[src/rtl/spi_arbiter.sv]
// rtl/spi_arbiter.sv - two-requester round-robin arbiter in front of a shared SPI byte transmitter
//
// Ports:
//   clk       in   system clock, all state on the rising edge
//   reset_n   in   asynchronous active-low reset
//   req[1:0]  in   per-requester transfer request, held until its done pulse
//   data0     in   byte offered by requester 0
//   data1     in   byte offered by requester 1
//   gnt[1:0]  out  one-hot grant, high from grant until the transfer ends
//   done[1:0] out  one-cycle completion pulse to the granted requester
//   tx_start  out  one-cycle start strobe to the transmitter
//   tx_data   out  byte latched at grant, held for the whole transfer
//   tx_busy   in   transmitter busy, blocks a new grant while high
//   tx_done   in   one-cycle end-of-byte pulse from the transmitter
//   err       out  sticky timeout flag, cleared only by reset

module spi_arbiter #(
    parameter int GAP_CYC = 2,
    parameter int TIMEOUT = 64
) (
    input  logic       clk,
    input  logic       reset_n,
    input  logic [1:0] req,
    input  logic [7:0] data0,
    input  logic [7:0] data1,
    output logic [1:0] gnt,
    output logic [1:0] done,
    output logic       tx_start,
    output logic [7:0] tx_data,
    input  logic       tx_busy,
    input  logic       tx_done,
    output logic       err
);

    localparam int TW = $clog2(TIMEOUT);
    localparam int GW = (GAP_CYC > 0) ? $clog2(GAP_CYC + 1) : 1;
    localparam logic [TW-1:0] TO_LAST  = TW'(TIMEOUT - 1);
    localparam logic [GW-1:0] GAP_LOAD = GW'(GAP_CYC);

    typedef enum logic [1:0] {
        S_IDLE  = 2'd0,
        S_START = 2'd1,
        S_WAIT  = 2'd2,
        S_GAP   = 2'd3
    } state_t;

    state_t        state_q;
    logic [1:0]    gnt_q;
    logic [1:0]    done_q;
    logic          tx_start_q;
    logic [7:0]    tx_data_q;
    logic          err_q;
    logic          ptr_q;      // preferred requester when both request
    logic          src_q;      // requester owning the current transfer
    logic [TW-1:0] to_cnt_q;   // WAIT cycles elapsed without tx_done
    logic [GW-1:0] gap_cnt_q;  // GAP cycles still to spend

    // Winner if a grant happens this cycle: a lone requester always wins,
    // a tie goes to the round-robin pointer.
    logic pick_d;

    always_comb begin
        pick_d = 1'b0;
        if (req == 2'b11) begin
            pick_d = ptr_q;
        end else begin
            pick_d = req[1];
        end
    end

    always_ff @(posedge clk or negedge reset_n) begin
        if (!reset_n) begin
            state_q    <= S_IDLE;
            gnt_q      <= 2'b00;
            done_q     <= 2'b00;
            tx_start_q <= 1'b0;
            tx_data_q  <= 8'h00;
            err_q      <= 1'b0;
            ptr_q      <= 1'b0;
            src_q      <= 1'b0;
            to_cnt_q   <= '0;
            gap_cnt_q  <= '0;
        end else begin
            // Strobes default low so each is high for exactly one cycle.
            tx_start_q <= 1'b0;
            done_q     <= 2'b00;

            case (state_q)
                S_IDLE: begin
                    if ((req != 2'b00) && !tx_busy) begin
                        src_q     <= pick_d;
                        gnt_q     <= pick_d ? 2'b10 : 2'b01;
                        tx_data_q <= pick_d ? data1 : data0;
                        state_q   <= S_START;
                    end
                end

                S_START: begin
                    tx_start_q <= 1'b1;
                    to_cnt_q   <= '0;
                    state_q    <= S_WAIT;
                end

                S_WAIT: begin
                    // A tx_done coinciding with the last timeout cycle counts
                    // as a completion, so it is tested first.
                    if (tx_done || (to_cnt_q == TO_LAST)) begin
                        if (tx_done) begin
                            done_q <= src_q ? 2'b10 : 2'b01;
                        end else begin
                            err_q <= 1'b1;
                        end
                        gnt_q <= 2'b00;
                        ptr_q <= ~src_q;
                        if (GAP_CYC == 0) begin
                            state_q <= S_IDLE;
                        end else begin
                            gap_cnt_q <= GAP_LOAD;
                            state_q   <= S_GAP;
                        end
                    end else begin
                        to_cnt_q <= to_cnt_q + TW'(1);
                    end
                end

                S_GAP: begin
                    if ((gap_cnt_q == GW'(1)) || (gap_cnt_q == '0)) begin
                        gap_cnt_q <= '0;
                        state_q   <= S_IDLE;
                    end else begin
                        gap_cnt_q <= gap_cnt_q - GW'(1);
                    end
                end

                default: begin
                    state_q <= S_IDLE;
                    gnt_q   <= 2'b00;
                end
            endcase
        end
    end

    assign gnt      = gnt_q;
    assign done     = done_q;
    assign tx_start = tx_start_q;
    assign tx_data  = tx_data_q;
    assign err      = err_q;

endmodule

[config.mk]
export PLATFORM = asap7
export DESIGN_NAME = spi_arbiter
export DESIGN_NICKNAME = d
export VERILOG_FILES = /design/src/rtl/spi_arbiter.sv
export SDC_FILE = /design/constraint.sdc
export NUM_CORES = 1
export LEC_CHECK = 0
export BUFFER_PORTS_ARGS = -buffer_cell BUFx2_ASAP7_75t_R
export CAP_MARGIN = 25
export CORE_ASPECT_RATIO = 2
export CORE_MARGIN = 2.5
export CORE_UTILIZATION = 55
export CORNER = TC
export CTS_CLUSTER_DIAMETER = 10
export DETAILED_ROUTE_END_ITERATION = 6
export PLACE_DENSITY_LB_ADDON = 0.25
export SLEW_MARGIN = 20
export SYNTH_ARGS = -nofsm -noshare
export SYNTH_HDL_FRONTEND = slang
export SYNTH_SLANG_ARGS = --single-unit
[constraint.sdc]
# times in ps, capacitances in fF
create_clock -name clk -period 310 [get_ports clk]
set_clock_uncertainty 10 [all_clocks]
set_input_delay 15.5 -clock clk [delete_from_list [all_inputs] [get_ports clk]]
set_output_delay 15.5 -clock clk [all_outputs]
set_load 2 [all_outputs]
[asap7_excerpts/config.mk]
# From asap7/config.mk (excerpt)
# The design's config.mk overrides what is set with ?=.
export DONT_USE_CELLS          = *x1p*_ASAP7* *xp*_ASAP7*
export DONT_USE_CELLS          += SDF* ICG*
export PLACE_DENSITY ?= 0.60
export MIN_ROUTING_LAYER       ?= M2
export MIN_CLK_ROUTING_LAYER   ?= M4
export MAX_ROUTING_LAYER       ?= M7
[asap7_excerpts/tech.lef]
# From asap7/lef/asap7_tech_1x_201209.lef (excerpt)
LAYER M2
  TYPE ROUTING ;
  DIRECTION HORIZONTAL ;
  WIDTH 0.018 ;
  PITCH 0.045 0.036 ;
END M2
LAYER M3
  TYPE ROUTING ;
  DIRECTION VERTICAL ;
  PITCH 0.036 ;
  WIDTH 0.018 ;
END M3
LAYER M4
  TYPE ROUTING ;
  DIRECTION HORIZONTAL ;
  PITCH 0.048 ;
  WIDTH 0.024 ;
END M4
LAYER M5
  TYPE ROUTING ;
  DIRECTION VERTICAL ;
  PITCH 0.048 ;
  WIDTH 0.024 ;
END M5
LAYER M6
  TYPE ROUTING ;
  DIRECTION HORIZONTAL ;
  PITCH 0.064 ;
  WIDTH 0.032 ;
END M6
LAYER M7
  TYPE ROUTING ;
  DIRECTION VERTICAL ;
  PITCH 0.064 ;
  WIDTH 0.032 ;
  TYPE ROUTING ;
  DIRECTION VERTICAL ;
END M7
# From asap7/lef/asap7sc7p5t_28_R_1x_220121a.lef (excerpt)
SITE asap7sc7p5t
  CLASS CORE ;
  SIZE 0.054 BY 0.270 ;
END asap7sc7p5t
[asap7_excerpts/setRC.tcl]
# From asap7/setRC.tcl (excerpt)
# Resistance in kohm and capacitance in fF, per um of wire. Final timing uses extracted values instead.
set_layer_rc -layer M2 -resistance 4.62311E-02 -capacitance 1.84542E-01
set_layer_rc -layer M3 -resistance 3.63251E-02 -capacitance 1.53955E-01
set_layer_rc -layer M4 -resistance 2.03083E-02 -capacitance 1.89434E-01
set_layer_rc -layer M5 -resistance 1.93005E-02 -capacitance 1.71593E-01
set_layer_rc -layer M6 -resistance 1.18619E-02 -capacitance 1.76146E-01
set_layer_rc -layer M7 -resistance 1.25311E-02 -capacitance 1.47030E-01
set_wire_rc -signal -resistance 3.23151E-02 -capacitance 1.73323E-01
set_wire_rc -clock -resistance 5.13971E-02 -capacitance 1.44549E-01
[asap7_excerpts/cells.lib]
/* An excerpt, not the whole library; the values are those that the flow read. Cells: for some kinds
   of gate, the type with the most total area after synthesis (run 1). It also covers part of the
   worst setup path after layout (run 1). Delay tables are given for some arcs of that path, cut to
   the rows and columns near its slews and loads. Of an arc's conditions, only those that set its
   delay on the path are kept. All files have the units and conditions of the first. Other cells,
   attributes and tables are omitted. */
/* asap7/lib/NLDM/asap7sc7p5t_AO_RVT_TT_nldm_211120.lib.gz */
library (asap7sc7p5t_AO_RVT_TT_nldm_211120) {
  delay_model : table_lookup;
  capacitive_load_unit (1,ff);
  leakage_power_unit : "1pW";
  time_unit : "1ps";
  voltage_unit : "1V";
  input_threshold_pct_fall : 50;
  input_threshold_pct_rise : 50;
  nom_temperature : 25;
  nom_voltage : 0.7;
  output_threshold_pct_fall : 50;
  output_threshold_pct_rise : 50;
  slew_lower_threshold_pct_fall : 10;
  slew_lower_threshold_pct_rise : 10;
  slew_upper_threshold_pct_fall : 90;
  slew_upper_threshold_pct_rise : 90;
  operating_conditions (PVT_0P7V_25C) {
    process : 1;
    temperature : 25;
    voltage : 0.7;
  }
  lu_table_template (delay_template_7x7_x1) {
    variable_1 : input_net_transition;
    variable_2 : total_output_net_capacitance;
  }
  cell (AO21x1_ASAP7_75t_R) {
    area : 0.08748;
    leakage_power () {
      value : 121.333;
    }
    pin (Y) {
      direction : output;
      function : "(A1 * A2) + (B)";
      max_capacitance : 46.08;
    }
    pin (A1) {
      direction : input;
      capacitance : 0.556025;
    }
    pin (A2) {
      direction : input;
      capacitance : 0.57002;
    }
    pin (B) {
      direction : input;
      capacitance : 0.570737;
    }
  }
  cell (AO221x1_ASAP7_75t_R) {
    area : 0.1458;
    pin (Y) {
      direction : output;
      function : "(A1 * A2) + (B1 * B2) + (C)";
      max_capacitance : 46.08;
      timing () {
        related_pin : "A2";
        timing_sense : positive_unate;
        timing_type : combinational;
        when : "(A1 * !B1 * !B2 * !C)";
        cell_rise (delay_template_7x7_x1) {
          index_1 ("10, 20, 40");
          index_2 ("0.72, 1.44, 2.88");
          values ( \
            "27.2643, 30.9588, 37.3846", \
            "29.5262, 33.2255, 39.6564", \
            "34.0803, 37.7603, 44.2008" \
          );
        }
      }
    }
    pin (A1) {
      direction : input;
      capacitance : 0.47191;
    }
    pin (A2) {
      direction : input;
      capacitance : 0.437606;
    }
    pin (B1) {
      direction : input;
      capacitance : 0.517836;
    }
    pin (B2) {
      direction : input;
      capacitance : 0.484954;
    }
    pin (C) {
      direction : input;
      capacitance : 0.481658;
    }
  }
}
/* asap7/lib/NLDM/asap7sc7p5t_INVBUF_RVT_TT_nldm_220122.lib.gz */
library (asap7sc7p5t_INVBUF_RVT_TT_nldm_211120) {
  cell (INVx1_ASAP7_75t_R) {
    area : 0.04374;
    leakage_power () {
      value : 51.1588;
    }
    pin (Y) {
      direction : output;
      function : "!A";
      max_capacitance : 46.08;
    }
    pin (A) {
      direction : input;
      capacitance : 0.619928;
    }
  }
}
/* asap7/lib/NLDM/asap7sc7p5t_OA_RVT_TT_nldm_211120.lib.gz */
library (asap7sc7p5t_OA_RVT_TT_nldm_211120) {
  lu_table_template (delay_template_7x7_x1) {
    variable_1 : input_net_transition;
    variable_2 : total_output_net_capacitance;
  }
  cell (OA21x2_ASAP7_75t_R) {
    area : 0.10206;
    pin (Y) {
      direction : output;
      function : "(A1 * B) + (A2 * B)";
      max_capacitance : 92.16;
      timing () {
        related_pin : "A1";
        timing_sense : positive_unate;
        timing_type : combinational;
        cell_rise (delay_template_7x7_x1) {
          index_1 ("10, 20, 40, 80");
          index_2 ("1.44, 2.88, 5.76");
          values ( \
            "22.5516, 26.2269, 32.6024", \
            "25.8528, 29.4723, 35.859", \
            "31.4207, 35.1185, 41.488", \
            "39.0918, 42.889, 49.3248" \
          );
        }
      }
    }
    pin (A1) {
      direction : input;
      capacitance : 0.554684;
    }
    pin (A2) {
      direction : input;
      capacitance : 0.584891;
    }
    pin (B) {
      direction : input;
      capacitance : 0.572654;
    }
  }
  cell (OA31x2_ASAP7_75t_R) {
    area : 0.2187;
    leakage_power () {
      value : 191.122;
    }
    pin (Y) {
      direction : output;
      function : "(A1 * B1) + (A2 * B1) + (A3 * B1)";
      max_capacitance : 92.16;
    }
    pin (A1) {
      direction : input;
      capacitance : 0.881756;
    }
    pin (A2) {
      direction : input;
      capacitance : 0.886317;
    }
    pin (A3) {
      direction : input;
      capacitance : 1.06364;
    }
    pin (B1) {
      direction : input;
      capacitance : 0.5018;
    }
  }
}
/* asap7/lib/NLDM/asap7sc7p5t_SEQ_RVT_TT_nldm_220123.lib */
library (asap7sc7p5t_SEQ_RVT_TT_nldm_220123) {
  lu_table_template (delay_template_7x7) {
    variable_1 : input_net_transition;
    variable_2 : total_output_net_capacitance;
  }
  cell (DFFASRHQNx1_ASAP7_75t_R) {
    area : 0.37908;
    leakage_power () {
      value : 288.555;
    }
    pin (QN) {
      direction : output;
      function : "IQN";
      max_capacitance : 46.08;
      timing () {
        related_pin : "CLK";
        timing_sense : non_unate;
        timing_type : rising_edge;
        cell_fall (delay_template_7x7) {
          index_1 ("20, 40, 80");
          index_2 ("2.88, 5.76");
          values ( \
            "72.3062, 85.7377", \
            "77.9739, 91.4094", \
            "86.1947, 99.6339" \
          );
        }
      }
    }
    pin (CLK) {
      direction : input;
      capacitance : 0.462899;
    }
    pin (D) {
      direction : input;
      capacitance : 0.561679;
    }
    pin (RESETN) {
      direction : input;
      capacitance : 0.73979;
    }
    pin (SETN) {
      direction : input;
      capacitance : 1.07945;
    }
    ff (IQN,IQNN) {
      clear : "!SETN";
      clocked_on : "CLK";
      next_state : "!D";
      preset : "!RESETN";
    }
  }
}
/* asap7/lib/NLDM/asap7sc7p5t_SIMPLE_RVT_TT_nldm_211120.lib.gz */
library (asap7sc7p5t_SIMPLE_RVT_TT_nldm_211120) {
  lu_table_template (delay_template_7x7_x1) {
    variable_1 : input_net_transition;
    variable_2 : total_output_net_capacitance;
  }
  cell (AND2x2_ASAP7_75t_R) {
    area : 0.08748;
    leakage_power () {
      value : 149.786;
    }
    pin (Y) {
      direction : output;
      function : "(A * B)";
      max_capacitance : 92.16;
    }
    pin (A) {
      direction : input;
      capacitance : 0.483326;
    }
    pin (B) {
      direction : input;
      capacitance : 0.526322;
    }
  }
  cell (NOR2x1_ASAP7_75t_R) {
    area : 0.08748;
    pin (Y) {
      direction : output;
      function : "(!A * !B)";
      max_capacitance : 46.08;
      timing () {
        related_pin : "A";
        timing_sense : negative_unate;
        timing_type : combinational;
        cell_rise (delay_template_7x7_x1) {
          index_1 ("20, 40, 80");
          index_2 ("1.44, 2.88");
          values ( \
            "16.6966, 22.4117", \
            "20.6124, 27.3509", \
            "25.9927, 34.468" \
          );
        }
      }
    }
    pin (A) {
      direction : input;
      capacitance : 1.00136;
    }
    pin (B) {
      direction : input;
      capacitance : 1.01718;
    }
  }
  cell (OR3x1_ASAP7_75t_R) {
    area : 0.08748;
    pin (Y) {
      direction : output;
      function : "(A) + (B) + (C)";
      max_capacitance : 46.08;
      timing () {
        related_pin : "A";
        timing_sense : positive_unate;
        timing_type : combinational;
        cell_fall (delay_template_7x7_x1) {
          index_1 ("40, 80");
          index_2 ("2.88, 5.76, 11.52");
          values ( \
            "44.7739, 55.0552, 74.2353", \
            "53.1983, 63.8639, 83.2008" \
          );
        }
      }
    }
    pin (A) {
      direction : input;
      capacitance : 0.591509;
    }
    pin (B) {
      direction : input;
      capacitance : 0.553062;
    }
    pin (C) {
      direction : input;
      capacitance : 0.553348;
    }
  }
}
Cells and area after synthesis (run 1), for the excerpt's cell types

Instances and area:

| cell                          | number | total area (um^2) |
|---|---|---|
| DFFASRHQNx1                   | 26     | 9.856 |
| AND2x2                        | 20     | 1.750 |
| OA31x2                        | 8      | 1.750 |
| AO21x1                        | 18     | 1.575 |
| INVx1                         | 29     | 1.268 |
| OR3x1                         | 8      | 0.700 |
| OA21x2                        | 5      | 0.510 |
| NOR2x1                        | 5      | 0.437 |
| AO221x1                       | 1      | 0.146 |
| types not in the excerpt (18) | 35     | 3.980 |
| total                         | 155    | 21.972 |

Slew, load and delay along the final worst setup path (run 1)

Extracted parasitics: loads include the wires, and delays are computed at the effective capacitance, not at the whole load.

Kind: register to register
Launch clock arrival: 48.9 ps

Arc by arc:

| cell        | arc     | transitions | input wire delay (ps) | input slew (ps) | output load (fF) | arc delay (ps) |
|---|---|---|---|---|---|---|
| DFFASRHQNx1 | CLK->QN | rise->fall  | 0.0                   | 40.6            | 4.02             | 83.1 |
| OR3x1       | A->Y    | fall->fall  | 0.8                   | 47.6            | 7.28             | 61.2 |
| NOR2x1      | A->Y    | fall->rise  | 1.0                   | 58.5            | 2.79             | 30.1 |
| OA21x2      | A1->Y   | rise->rise  | 0.1                   | 35.6            | 3.62             | 35.3 |
| AO221x1     | A2->Y   | rise->rise  | 0.5                   | 22.4            | 0.79             | 30.4 |

Data arrival time: 291.5 ps
Data required time: 336.8 ps
Slack: 45.3 ps

==> results of run 1 <==
==> final cells by class <==
| type | instances | share of cell area |
|---|---|---|
| multi-input cells | 92 | 0.346 |
| repair buffers | 58 | 0.149 |
| flip-flops and latches | 26 | 0.345 |
| clock buffers | 3 | 0.00766 |
| tie cells | 26 | 0.0398 |
| well taps | 64 | 0.0654 |
| inverters | 30 | 0.0465 |
==> cell usage in the layout, fill, tap and decap left out <==
cell         instances
AND5x1               1
NAND2x2              1
OAI22x1              2
OR4x1                1
BUFx3                2
AND3x1               5
INVx2                1
AND2x2              20
TIEHIx1             26
OA31x2               8
OA21x2               5
DFFASRHQNx1         26
NOR2x1               5
NAND2x1              3
AOI21x1              5
INVx1               29
OA211x2              3
OR2x2                1
OR5x1                1
AO21x1              18
AOI211x1             1
OR3x1                8
AO221x1              1
OAI21x1              3
BUFx2               59
==> report_power, final <==
group	total (uW)	internal (uW)	switching, uW	leakage, uW
logic	256	131	125	0.0134
clock network	37.9	10.2	27.7	0.000205
registers	172	148	24.7	0.00439
total	466	288	178	0.0180
==> worst max-delay path, cell delays in order (launching register included) <==
cell         delay (ps)
DFFASRHQNx1          83
OR3x1                61
NOR2x1               30
OA21x2               35
AO221x1              30
==> sequential cells by signal (all words and copies together), names as in the netlist <==
register	flops
src_q	1
tx_data	8
to_cnt_q	6
err	1
done	2
gap_cnt_q	2
ptr_q	1
state_q	2
gnt	2
tx_start	1
==> cells by family (layout without fill, tap and decap cells) <==
logic type	Yosys count	count (layout)
other	1	26
AO/OA/AOI/OAI	46	46
AND/OR/NAND/NOR	46	46
buffers and inverters	36	91
flip-flops	26	26
==> metrics by stage <==
stage | instances | total power [uW]
floorplan | 180 | 369
finish | 299 | 466
CTS | 299 | 467
global placement | 275 | 405
detailed placement | 275 | 410
global route | 299 | 485
==> metal layers <==
| layer | GRT usage | vias to the layer above | routed length, um |
|---|---|---|---|
| M7 | 0 | - | 0 |
| M6 | 0 | 0 | 0 |
| M5 | 0.0194 | 0 | 28 |
| M4 | 0.0143 | 22 | 44 |
| M3 | 0.107 | 91 | 270 |
| M2 | 0.0807 | 870 | 152 |
| M1 | - | 645 | - |
==> how the worst max path moves through the flow <==
stage | startpoint | endpoint | slack, ps | cells after the start
after floorplan | state_q[1]$_DFFE_PN0P_ | tx_data[1]$_DFFE_PN0P_ | 70 | 6
after global placement | state_q[1]$_DFFE_PN0P_ | gnt[0]$_DFFE_PN0P_ | 60 | 4
after detailed placement | to_cnt_q[0]$_DFFE_PN0P_ | to_cnt_q[2]$_DFFE_PN0P_ | 50 | 4
after CTS | to_cnt_q[0]$_DFFE_PN0P_ | to_cnt_q[2]$_DFFE_PN0P_ | 47 | 4
after global routing | to_cnt_q[0]$_DFFE_PN0P_ | to_cnt_q[2]$_DFFE_PN0P_ | 39 | 4
final | to_cnt_q[0]$_DFFE_PN0P_ | to_cnt_q[2]$_DFFE_PN0P_ | 45 | 4
==> what timing repair did <==
| action | in CTS | in global routing |
|---|---|---|
| gates resized for setup | 0 | 0 |
| hold buffers | 21 | 0 |
| endpoints found under the hold margin | 36 | 0 |
==> flow_summary.html, run 1 <==
<table>
<tr><th>Metric</th><th>Value</th></tr>
<tr><th colspan="2">Status</th></tr>
<tr><td>Outcome</td><td>finished, final reports clean</td></tr>
<tr><th colspan="2">Logic synthesis</th></tr>
<tr><td>Most frequent cell after synthesis</td><td>INVx1</td></tr>
<tr><td>Parity-gate share of the synthesized area counting xor and xnor cells</td><td>0</td></tr>
<tr><td>Register bit total from synthesis</td><td>26</td></tr>
<tr><td>Number of standard cells after synthesis</td><td>155</td></tr>
<tr><td>Cell type with the largest total area after synthesis</td><td>DFFASRHQNx1</td></tr>
<tr><td>Area share of the leading cell type in the synthesized netlist</td><td>0.449</td></tr>
<tr><td>Warning count from the yosys run</td><td>1</td></tr>
<tr><td>Sequential area share after synthesis</td><td>0.449</td></tr>
<tr><td>Post-Synthesis Cell Area</td><td>22.0 um2</td></tr>
<tr><td>Top cells by count, synth</td><td>INVx1, DFFASRHQNx1, AND2x2</td></tr>
<tr><td>Biggest area contributors in the synthesized netlist</td><td>DFFASRHQNx1, AND2x2, OA31x2</td></tr>
<tr><td>Netlist cell types</td><td>27</td></tr>
<tr><td>Share of synthesized flip-flops with an asynchronous set or reset</td><td>1.00</td></tr>
<tr><td>Most frequently used flop master after synthesis</td><td>DFFASRHQNx1</td></tr>
<tr><td>Area fraction in compound gates after synthesis</td><td>0.261</td></tr>
<tr><td>Main combinational cell family by area after synthesis</td><td>compound AO/OA/AOI/OAI gates</td></tr>
<tr><td>Basic-gate share of the synthesized area counting and, or, nand and nor cells</td><td>0.189</td></tr>
<tr><td>Adder and majority cell fraction of the synthesized area</td><td>0</td></tr>
<tr><td>Average size of a mapped cell</td><td>0.142 um2</td></tr>
<tr><th colspan="2">Final layout</th></tr>
<tr><td>Area Overhead vs Synth</td><td>29.9%</td></tr>
<tr><td>Net count reported at finish</td><td>259</td></tr>
<tr><td>Number of inserted diodes</td><td>0</td></tr>
<tr><td>Area of the multi-input gates</td><td>slightly below 10 um2</td></tr>
<tr><td>Sequential standard cell area</td><td>about 9.9 um2</td></tr>
<tr><td>Util after Layout</td><td>0.746</td></tr>
<tr><td>Number of fillers in the final layout</td><td>191</td></tr>
<tr><td>Summed area of non-filler cells in the final layout</td><td>28.5 um2</td></tr>
<tr><td>Fraction of final layout cells with drive strength greater than 1</td><td>0.426</td></tr>
<tr><th colspan="2">Die</th></tr>
<tr><td>Count of standard-cell rows</td><td>32</td></tr>
<tr><td>Die width</td><td>~9.5 um</td></tr>
<tr><td>Height of the die</td><td>13.9 um</td></tr>
<tr><td># IOs</td><td>36</td></tr>
<tr><td>Die Outline Area</td><td>132 um2</td></tr>
<tr><td>Core area</td><td>~38 um2</td></tr>
<tr><td>Initial standard-cell utilization of the core</td><td>0.574</td></tr>
<tr><th colspan="2">Hold path</th></tr>
<tr><td>Cell depth of the worst min-delay path</td><td>4</td></tr>
<tr><td>Type of the tightest min-delay check</td><td>primary input to flop</td></tr>
<tr><td>Terminating pin of the worst hold path</td><td>gnt[1]$_DFFE_PN0P_</td></tr>
<tr><td>Worst hold start</td><td>tx_busy</td></tr>
<tr><th colspan="2">Clock tree</th></tr>
<tr><td>Number of buffers added by the clock tree synthesis step</td><td>3</td></tr>
<tr><td>Num Clock Sinks</td><td>26</td></tr>
<tr><td>Count of buffers added by post-CTS timing repair for setup</td><td>0</td></tr>
<tr><td>TritonCTS clock tree</td><td>built</td></tr>
<tr><td>Bufs on Longest Clock Path</td><td>2</td></tr>
<tr><td>H-Tree Depth</td><td>1</td></tr>
<tr><td>Clock root buffer</td><td>BUFx2</td></tr>
<tr><td>Worst-skew pair later-pin latency</td><td>49 ps</td></tr>
<tr><td>Clock transition at the registers of the reported paths</td><td>41 ps</td></tr>
<tr><th colspan="2">Setup path</th></tr>
<tr><td>Worst Path Required</td><td>337 ps</td></tr>
<tr><td>Register-to-register setup slack</td><td>approximately 45 ps</td></tr>
<tr><td>Number of cells on the worst reg-to-reg path</td><td>4</td></tr>
<tr><td>Worst R2R End</td><td>to_cnt_q[2]$_DFFE_PN0P_</td></tr>
<tr><td>Start-to-end type of the worst setup path</td><td>flop to flop</td></tr>
<tr><td>Critical path fanouts, max</td><td>9</td></tr>
<tr><td>Worst Setup End Kind</td><td>flop</td></tr>
<tr><td>Worst reg2reg startpoint</td><td>to_cnt_q[0]$_DFFE_PN0P_</td></tr>
<tr><td>Kind of launch point of the worst setup path</td><td>flop</td></tr>
<tr><td>Signal arrival time at the worst endpoint</td><td>about 290 ps</td></tr>
<tr><th colspan="2">Detailed routing</th></tr>
<tr><td>Count of antenna-violating nets left after detailed routing</td><td>0</td></tr>
<tr><td>Number of DRC violations after detailed routing</td><td>0</td></tr>
<tr><td>Average vias per placed instance</td><td>5.44</td></tr>
<tr><td>Count of vias placed by the detailed router</td><td>1,628</td></tr>
<tr><td>Routed length per placed instance</td><td>1.66 um</td></tr>
<tr><td>Drt first-iter violations</td><td>55</td></tr>
<tr><td>Total wire length</td><td>between 400 and 500 um</td></tr>
<tr><td>Number of detailed-route iterations in the first pass</td><td>4</td></tr>
<tr><th colspan="2">Pwr</th></tr>
<tr><td>Worst IR Drop VDD</td><td>a little under 0.005 V</td></tr>
<tr><td>Pwr per Cell Area</td><td>16,300 mW/mm2</td></tr>
<tr><td>Lkg Pwr</td><td>0.0180 uW</td></tr>
<tr><th colspan="2">Timing</th></tr>
<tr><td>Final period utilization</td><td>0.854</td></tr>
<tr><td>Setup repair after global routing missed its margin</td><td>false</td></tr>
<tr><td>Transition time of the tightest slew-check pin</td><td>120 ps</td></tr>
<tr><td>Highest clock rate</td><td>3780 MHz</td></tr>
<tr><td>Tightest hold margin</td><td>2.48 ps</td></tr>
<tr><td>Shortest clock period the worst path allows after layout</td><td>265 ps</td></tr>
<tr><td>Pins over their slew limit</td><td>0</td></tr>
<tr><td>Setup_tns</td><td>0 ps</td></tr>
<tr><td>Number of endpoints with negative hold slack in the final report</td><td>0</td></tr>
<tr><td>Final count of negative-setup-slack endpoints</td><td>0</td></tr>
<tr><td>Tightest slew margin relative to the limit</td><td>0.625</td></tr>
<tr><td>Post-layout worst setup margin</td><td>45.3 ps</td></tr>
<tr><th colspan="2">Placed design</th></tr>
<tr><td>Input/output buffers</td><td>35</td></tr>
<tr><td>Placement Cell Area</td><td>between 20 and 30 um2</td></tr>
<tr><td>Half-perimeter wire length after detailed placement</td><td>389 um</td></tr>
<tr><td>Final Wtd Congestion</td><td>between 0.5 and 0.6</td></tr>
<tr><td>Post-placement setup slack</td><td>49.7 ps</td></tr>
<tr><th colspan="2">GRT</th></tr>
<tr><td>Maximum number of pins on one net before global-route repair</td><td>27</td></tr>
<tr><td>Number of global-route vias before repair</td><td>roughly 1.6k</td></tr>
<tr><td>Wire length of the first global-routing pass</td><td>around 790 um</td></tr>
<tr><td>All-layer global routing usage</td><td>0.0463</td></tr>
<tr><td>GRT overflow</td><td>0</td></tr>
<tr><th colspan="2">Flow run</th></tr>
<tr><td>Max-cap violations</td><td>0</td></tr>
</table>
No activity file was read; power rests on OpenSTA's default activity.
==> inputs of run 2 (changes only) <==
--- a/config.mk
+++ b/config.mk
@@ -9,7 +9,7 @@
 export CAP_MARGIN = 25
 export CORE_ASPECT_RATIO = 2
 export CORE_MARGIN = 2.5
-export CORE_UTILIZATION = 55
+export CORE_UTILIZATION = 40
 export CORNER = TC
 export CTS_CLUSTER_DIAMETER = 10
 export DETAILED_ROUTE_END_ITERATION = 6
==> constraint.sdc (replaced) <==
# times in ps, capacitances in fF
create_clock -name clk -period 315 [get_ports clk]
set_clock_uncertainty 10 [all_clocks]
set_input_delay 15.75 -clock clk [delete_from_list [all_inputs] [get_ports clk]]
set_output_delay 15.75 -clock clk [all_outputs]
set_load 2 [all_outputs]
==> flow_summary.html, run 2 (synthesis gave the netlist of run 1 again) <==
<table>
<tr><th>Metric</th><th>Value</th></tr>
<tr><th colspan="2">Clock tree</th></tr>
<tr><td>Num Clock Sinks</td><td>26 (unchanged)</td></tr>
<tr><td>TritonCTS clock tree</td><td>built (unchanged)</td></tr>
<tr><td>H-Tree Depth</td><td>1 (unchanged)</td></tr>
<tr><td>Clock transition at the registers of the reported paths</td><td>43 ps (was 41 ps)</td></tr>
<tr><td>Count of buffers added by post-CTS timing repair for setup</td><td>0 (unchanged)</td></tr>
<tr><td>Worst-skew pair later-pin latency</td><td>52 ps (was 49 ps)</td></tr>
<tr><td>Number of buffers added by the clock tree synthesis step</td><td>3 (unchanged)</td></tr>
<tr><td>Bufs on Longest Clock Path</td><td>2 (unchanged)</td></tr>
<tr><td>Clock root buffer</td><td>BUFx2 (unchanged)</td></tr>
<tr><th colspan="2">Timing</th></tr>
<tr><td>Final count of negative-setup-slack endpoints</td><td>0 (unchanged)</td></tr>
<tr><td>Transition time of the tightest slew-check pin</td><td>114 ps (was 120 ps)</td></tr>
<tr><td>Setup repair after global routing missed its margin</td><td>false (unchanged)</td></tr>
<tr><td>Pins over their slew limit</td><td>0 (unchanged)</td></tr>
<tr><td>Tightest slew margin relative to the limit</td><td>0.642 (was 0.625)</td></tr>
<tr><td>Shortest clock period the worst path allows after layout</td><td>262 ps (was 265 ps)</td></tr>
<tr><td>Setup_tns</td><td>0 ps (unchanged)</td></tr>
<tr><td>Highest clock rate</td><td>3810 MHz (was 3780 MHz)</td></tr>
<tr><td>Number of endpoints with negative hold slack in the final report</td><td>0 (unchanged)</td></tr>
<tr><td>Final period utilization</td><td>0.832 (was 0.854)</td></tr>
<tr><th colspan="2">Final layout</th></tr>
<tr><td>Summed area of non-filler cells in the final layout</td><td>29.4 um2 (was 28.5 um2)</td></tr>
<tr><td>Area Overhead vs Synth</td><td>33.6% (was 29.9%)</td></tr>
<tr><td>Flip-flop count of the largest register after layout</td><td>8 (unchanged)</td></tr>
<tr><td>Sequential standard cell area</td><td>9.86 um2 (unchanged)</td></tr>
<tr><td>Net count reported at finish</td><td>263 (was 259)</td></tr>
<tr><td>Number of inserted diodes</td><td>0 (unchanged)</td></tr>
<tr><td>Most common library cell in the layout ignoring fill and taps</td><td>BUFx2 (unchanged)</td></tr>
<tr><td>Fraction of final layout cells with drive strength greater than 1</td><td>0.438 (was 0.426)</td></tr>
<tr><td>Number of fillers in the final layout</td><td>320 (was 191)</td></tr>
<tr><td>Highest-count cells in the layout ignoring fill and taps</td><td>BUFx2, INVx1, DFFASRHQNx1, TIEHIx1, AND2x2 (unchanged)</td></tr>
<tr><td>Area of the multi-input gates</td><td>9.89 um2 (unchanged)</td></tr>
<tr><th colspan="2">Detailed routing</th></tr>
<tr><td>Total wire length</td><td>475 um (was 495 um)</td></tr>
<tr><td>M2 wire length</td><td>147 um (was 152 um)</td></tr>
<tr><td>Wire length on M4</td><td>46 um (was 44 um)</td></tr>
<tr><td>Count of antenna-violating nets left after detailed routing</td><td>0 (unchanged)</td></tr>
<tr><td>Drt first-iter violations</td><td>36 (was 55)</td></tr>
<tr><td>Count of vias placed by the detailed router</td><td>1,614 (was 1,628)</td></tr>
<tr><td>Average vias per placed instance</td><td>5.11 (was 5.44)</td></tr>
<tr><td>M3 wirelength from detailed routing</td><td>259 um (was 270 um)</td></tr>
<tr><td>Number of detailed-route iterations in the first pass</td><td>3 (was 4)</td></tr>
<tr><td>Routed length per placed instance</td><td>1.50 um (was 1.66 um)</td></tr>
<tr><td>Number of DRC violations after detailed routing</td><td>0 (unchanged)</td></tr>
<tr><th colspan="2">Die</th></tr>
<tr><td>Core area</td><td>53.2 um2 (was 38.3 um2)</td></tr>
<tr><td>Die Outline Area</td><td>159 um2 (was 132 um2)</td></tr>
<tr><td>Count of standard-cell rows</td><td>38 (was 32)</td></tr>
<tr><td># IOs</td><td>36 (unchanged)</td></tr>
<tr><td>Height of the die</td><td>15.5 um (was 13.9 um)</td></tr>
<tr><td>Initial standard-cell utilization of the core</td><td>0.413 (was 0.574)</td></tr>
<tr><td>Die width</td><td>10.2 um (was 9.47 um)</td></tr>
<tr><th colspan="2">Pwr</th></tr>
<tr><td>Pwr per Cell Area</td><td>16,000 mW/mm2 (was 16,300 mW/mm2)</td></tr>
<tr><td>Lkg Pwr</td><td>0.0186 uW (was 0.0180 uW)</td></tr>
<tr><td>Worst IR Drop VDD</td><td>0.00611 V (was 0.00483 V)</td></tr>
<tr><th colspan="2">Setup path</th></tr>
<tr><td>Signal arrival time at the worst endpoint</td><td>292 ps (was 291 ps)</td></tr>
<tr><td>CP peak stage delay</td><td>82 ps (was 83 ps)</td></tr>
<tr><td>Worst Setup End Kind</td><td>flop (unchanged)</td></tr>
<tr><td>Critical path fanouts, max</td><td>9 (unchanged)</td></tr>
<tr><td>Kind of launch point of the worst setup path</td><td>flop (unchanged)</td></tr>
<tr><td>Ordered list of cells on the worst path</td><td>OR3x1 -&gt; NOR2x1 -&gt; OA21x2 -&gt; AO221x1 (unchanged)</td></tr>
<tr><td>Max stage delay cell, worst path</td><td>DFFASRHQNx1 (unchanged)</td></tr>
<tr><td>Start-to-end type of the worst setup path</td><td>flop to flop (unchanged)</td></tr>
<tr><td>Worst Path Required</td><td>345 ps (was 337 ps)</td></tr>
<tr><th colspan="2">GRT</th></tr>
<tr><td>Number of global-route vias before repair</td><td>1,674 (was 1,602)</td></tr>
<tr><td>All-layer global routing usage</td><td>0.0378 (was 0.0463)</td></tr>
<tr><td>GRT overflow</td><td>0 (unchanged)</td></tr>
<tr><td>Wire length of the first global-routing pass</td><td>775 um (was 786 um)</td></tr>
<tr><td>Maximum number of pins on one net before global-route repair</td><td>27 (unchanged)</td></tr>
<tr><th colspan="2">Placed design</th></tr>
<tr><td>Final Wtd Congestion</td><td>0.489 (was 0.508)</td></tr>
<tr><td>Placement Cell Area</td><td>27.1 um2 (was 26.8 um2)</td></tr>
<tr><td>Half-perimeter wire length after detailed placement</td><td>379 um (was 389 um)</td></tr>
<tr><td>Input/output buffers</td><td>35 (unchanged)</td></tr>
<tr><th colspan="2">Flow run</th></tr>
<tr><td>Max-cap violations</td><td>0 (unchanged)</td></tr>
<tr><th colspan="2">Status</th></tr>
<tr><td>Outcome</td><td>finished, final reports clean (unchanged)</td></tr>
<tr><th colspan="2">Hold path</th></tr>
<tr><td>Type of the tightest min-delay check</td><td>primary input to flop (unchanged)</td></tr>
</table>
==> run 2: cell types whose count changed in the layout (fill, tap and decap cells not counted) <==
cell   before  now
BUFx2      59   63
BUFx8       0    1
==> run 2: path summary, 6_finish.rpt <==
kind	from	slack, ps	to	depth (start not counted)
worst max-delay path	to_cnt_q[0]$_DFFE_PN0P_	53	to_cnt_q[2]$_DFFE_PN0P_	4
worst min-delay path	data0[4]	4	tx_data[4]$_DFFE_PN0P_	4
worst max register to register	to_cnt_q[0]$_DFFE_PN0P_	53	to_cnt_q[2]$_DFFE_PN0P_	4
worst min register to register	to_cnt_q[5]$_DFFE_PN0P_	48	to_cnt_q[5]$_DFFE_PN0P_	1
max in group asynchronous	reset_n	255	to_cnt_q[5]$_DFFE_PN0P_	4
min in group asynchronous	reset_n	9	tx_data[3]$_DFFE_PN0P_	4
==> run 2: stage by stage <==
stage | worst slack [ps] | utilization | std cells | power [uW] | hold slack (ps)
2_1_floorplan | 75.4 | - | 180 | 363 | -15.4
3_3_place_gp | 62.9 | 0.510 | 287 | 401 | 29.3
3_5_place_dp | 58.0 | 0.510 | 287 | 403 | 29.2
4_1_cts | 54.6 | 0.551 | 315 | 475 | 0.860
5_1_grt | 44.5 | 0.552 | 316 | 494 | 0.453
6_report | 52.8 | 0.552 | 316 | 470 | 4.12
==> run 2: power by group <==
part	switching (uW)	total, uW	internal (uW)
logic	120	251	131
clock network	29.4	49.9	20.5
registers	23.7	169	145
==> run 2: worst max-delay path: cells and delay by family, from the launching register on <==
kind             cells  cell delay (ps)
flip-flops           1               82
AO/OA/AOI/OAI        2               66
AND/OR/NAND/NOR      2               90
==> run 2: area by class of cell <==
type | instances | share of cell area
Timing Repair Buffer | 62 | 0.155
Clock buffer | 4 | 0.0134
Multi-Input combinational cell | 92 | 0.337
Sequential cell | 26 | 0.336
Tap cell | 76 | 0.0755
Inverter | 30 | 0.0452
Tie cell | 26 | 0.0387
==> run 2: per-layer routing <==
layer | vias up | part of all wire | global-route usage
M3 | 79 | 0.55 | 0.0847
M4 | 19 | 0.097 | 0.0131
M7 | - | 0 | 0
M1 | 654 | - | -
M5 | 0 | 0.046 | 0.0171
M2 | 862 | 0.31 | 0.0667
M6 | 0 | 0 | 0
==> run 2: what timing repair did <==
action,4_1_cts,5_1_grt
gates resized for setup,0,0
hold buffers,24,1
hold endpoints to repair,37,1
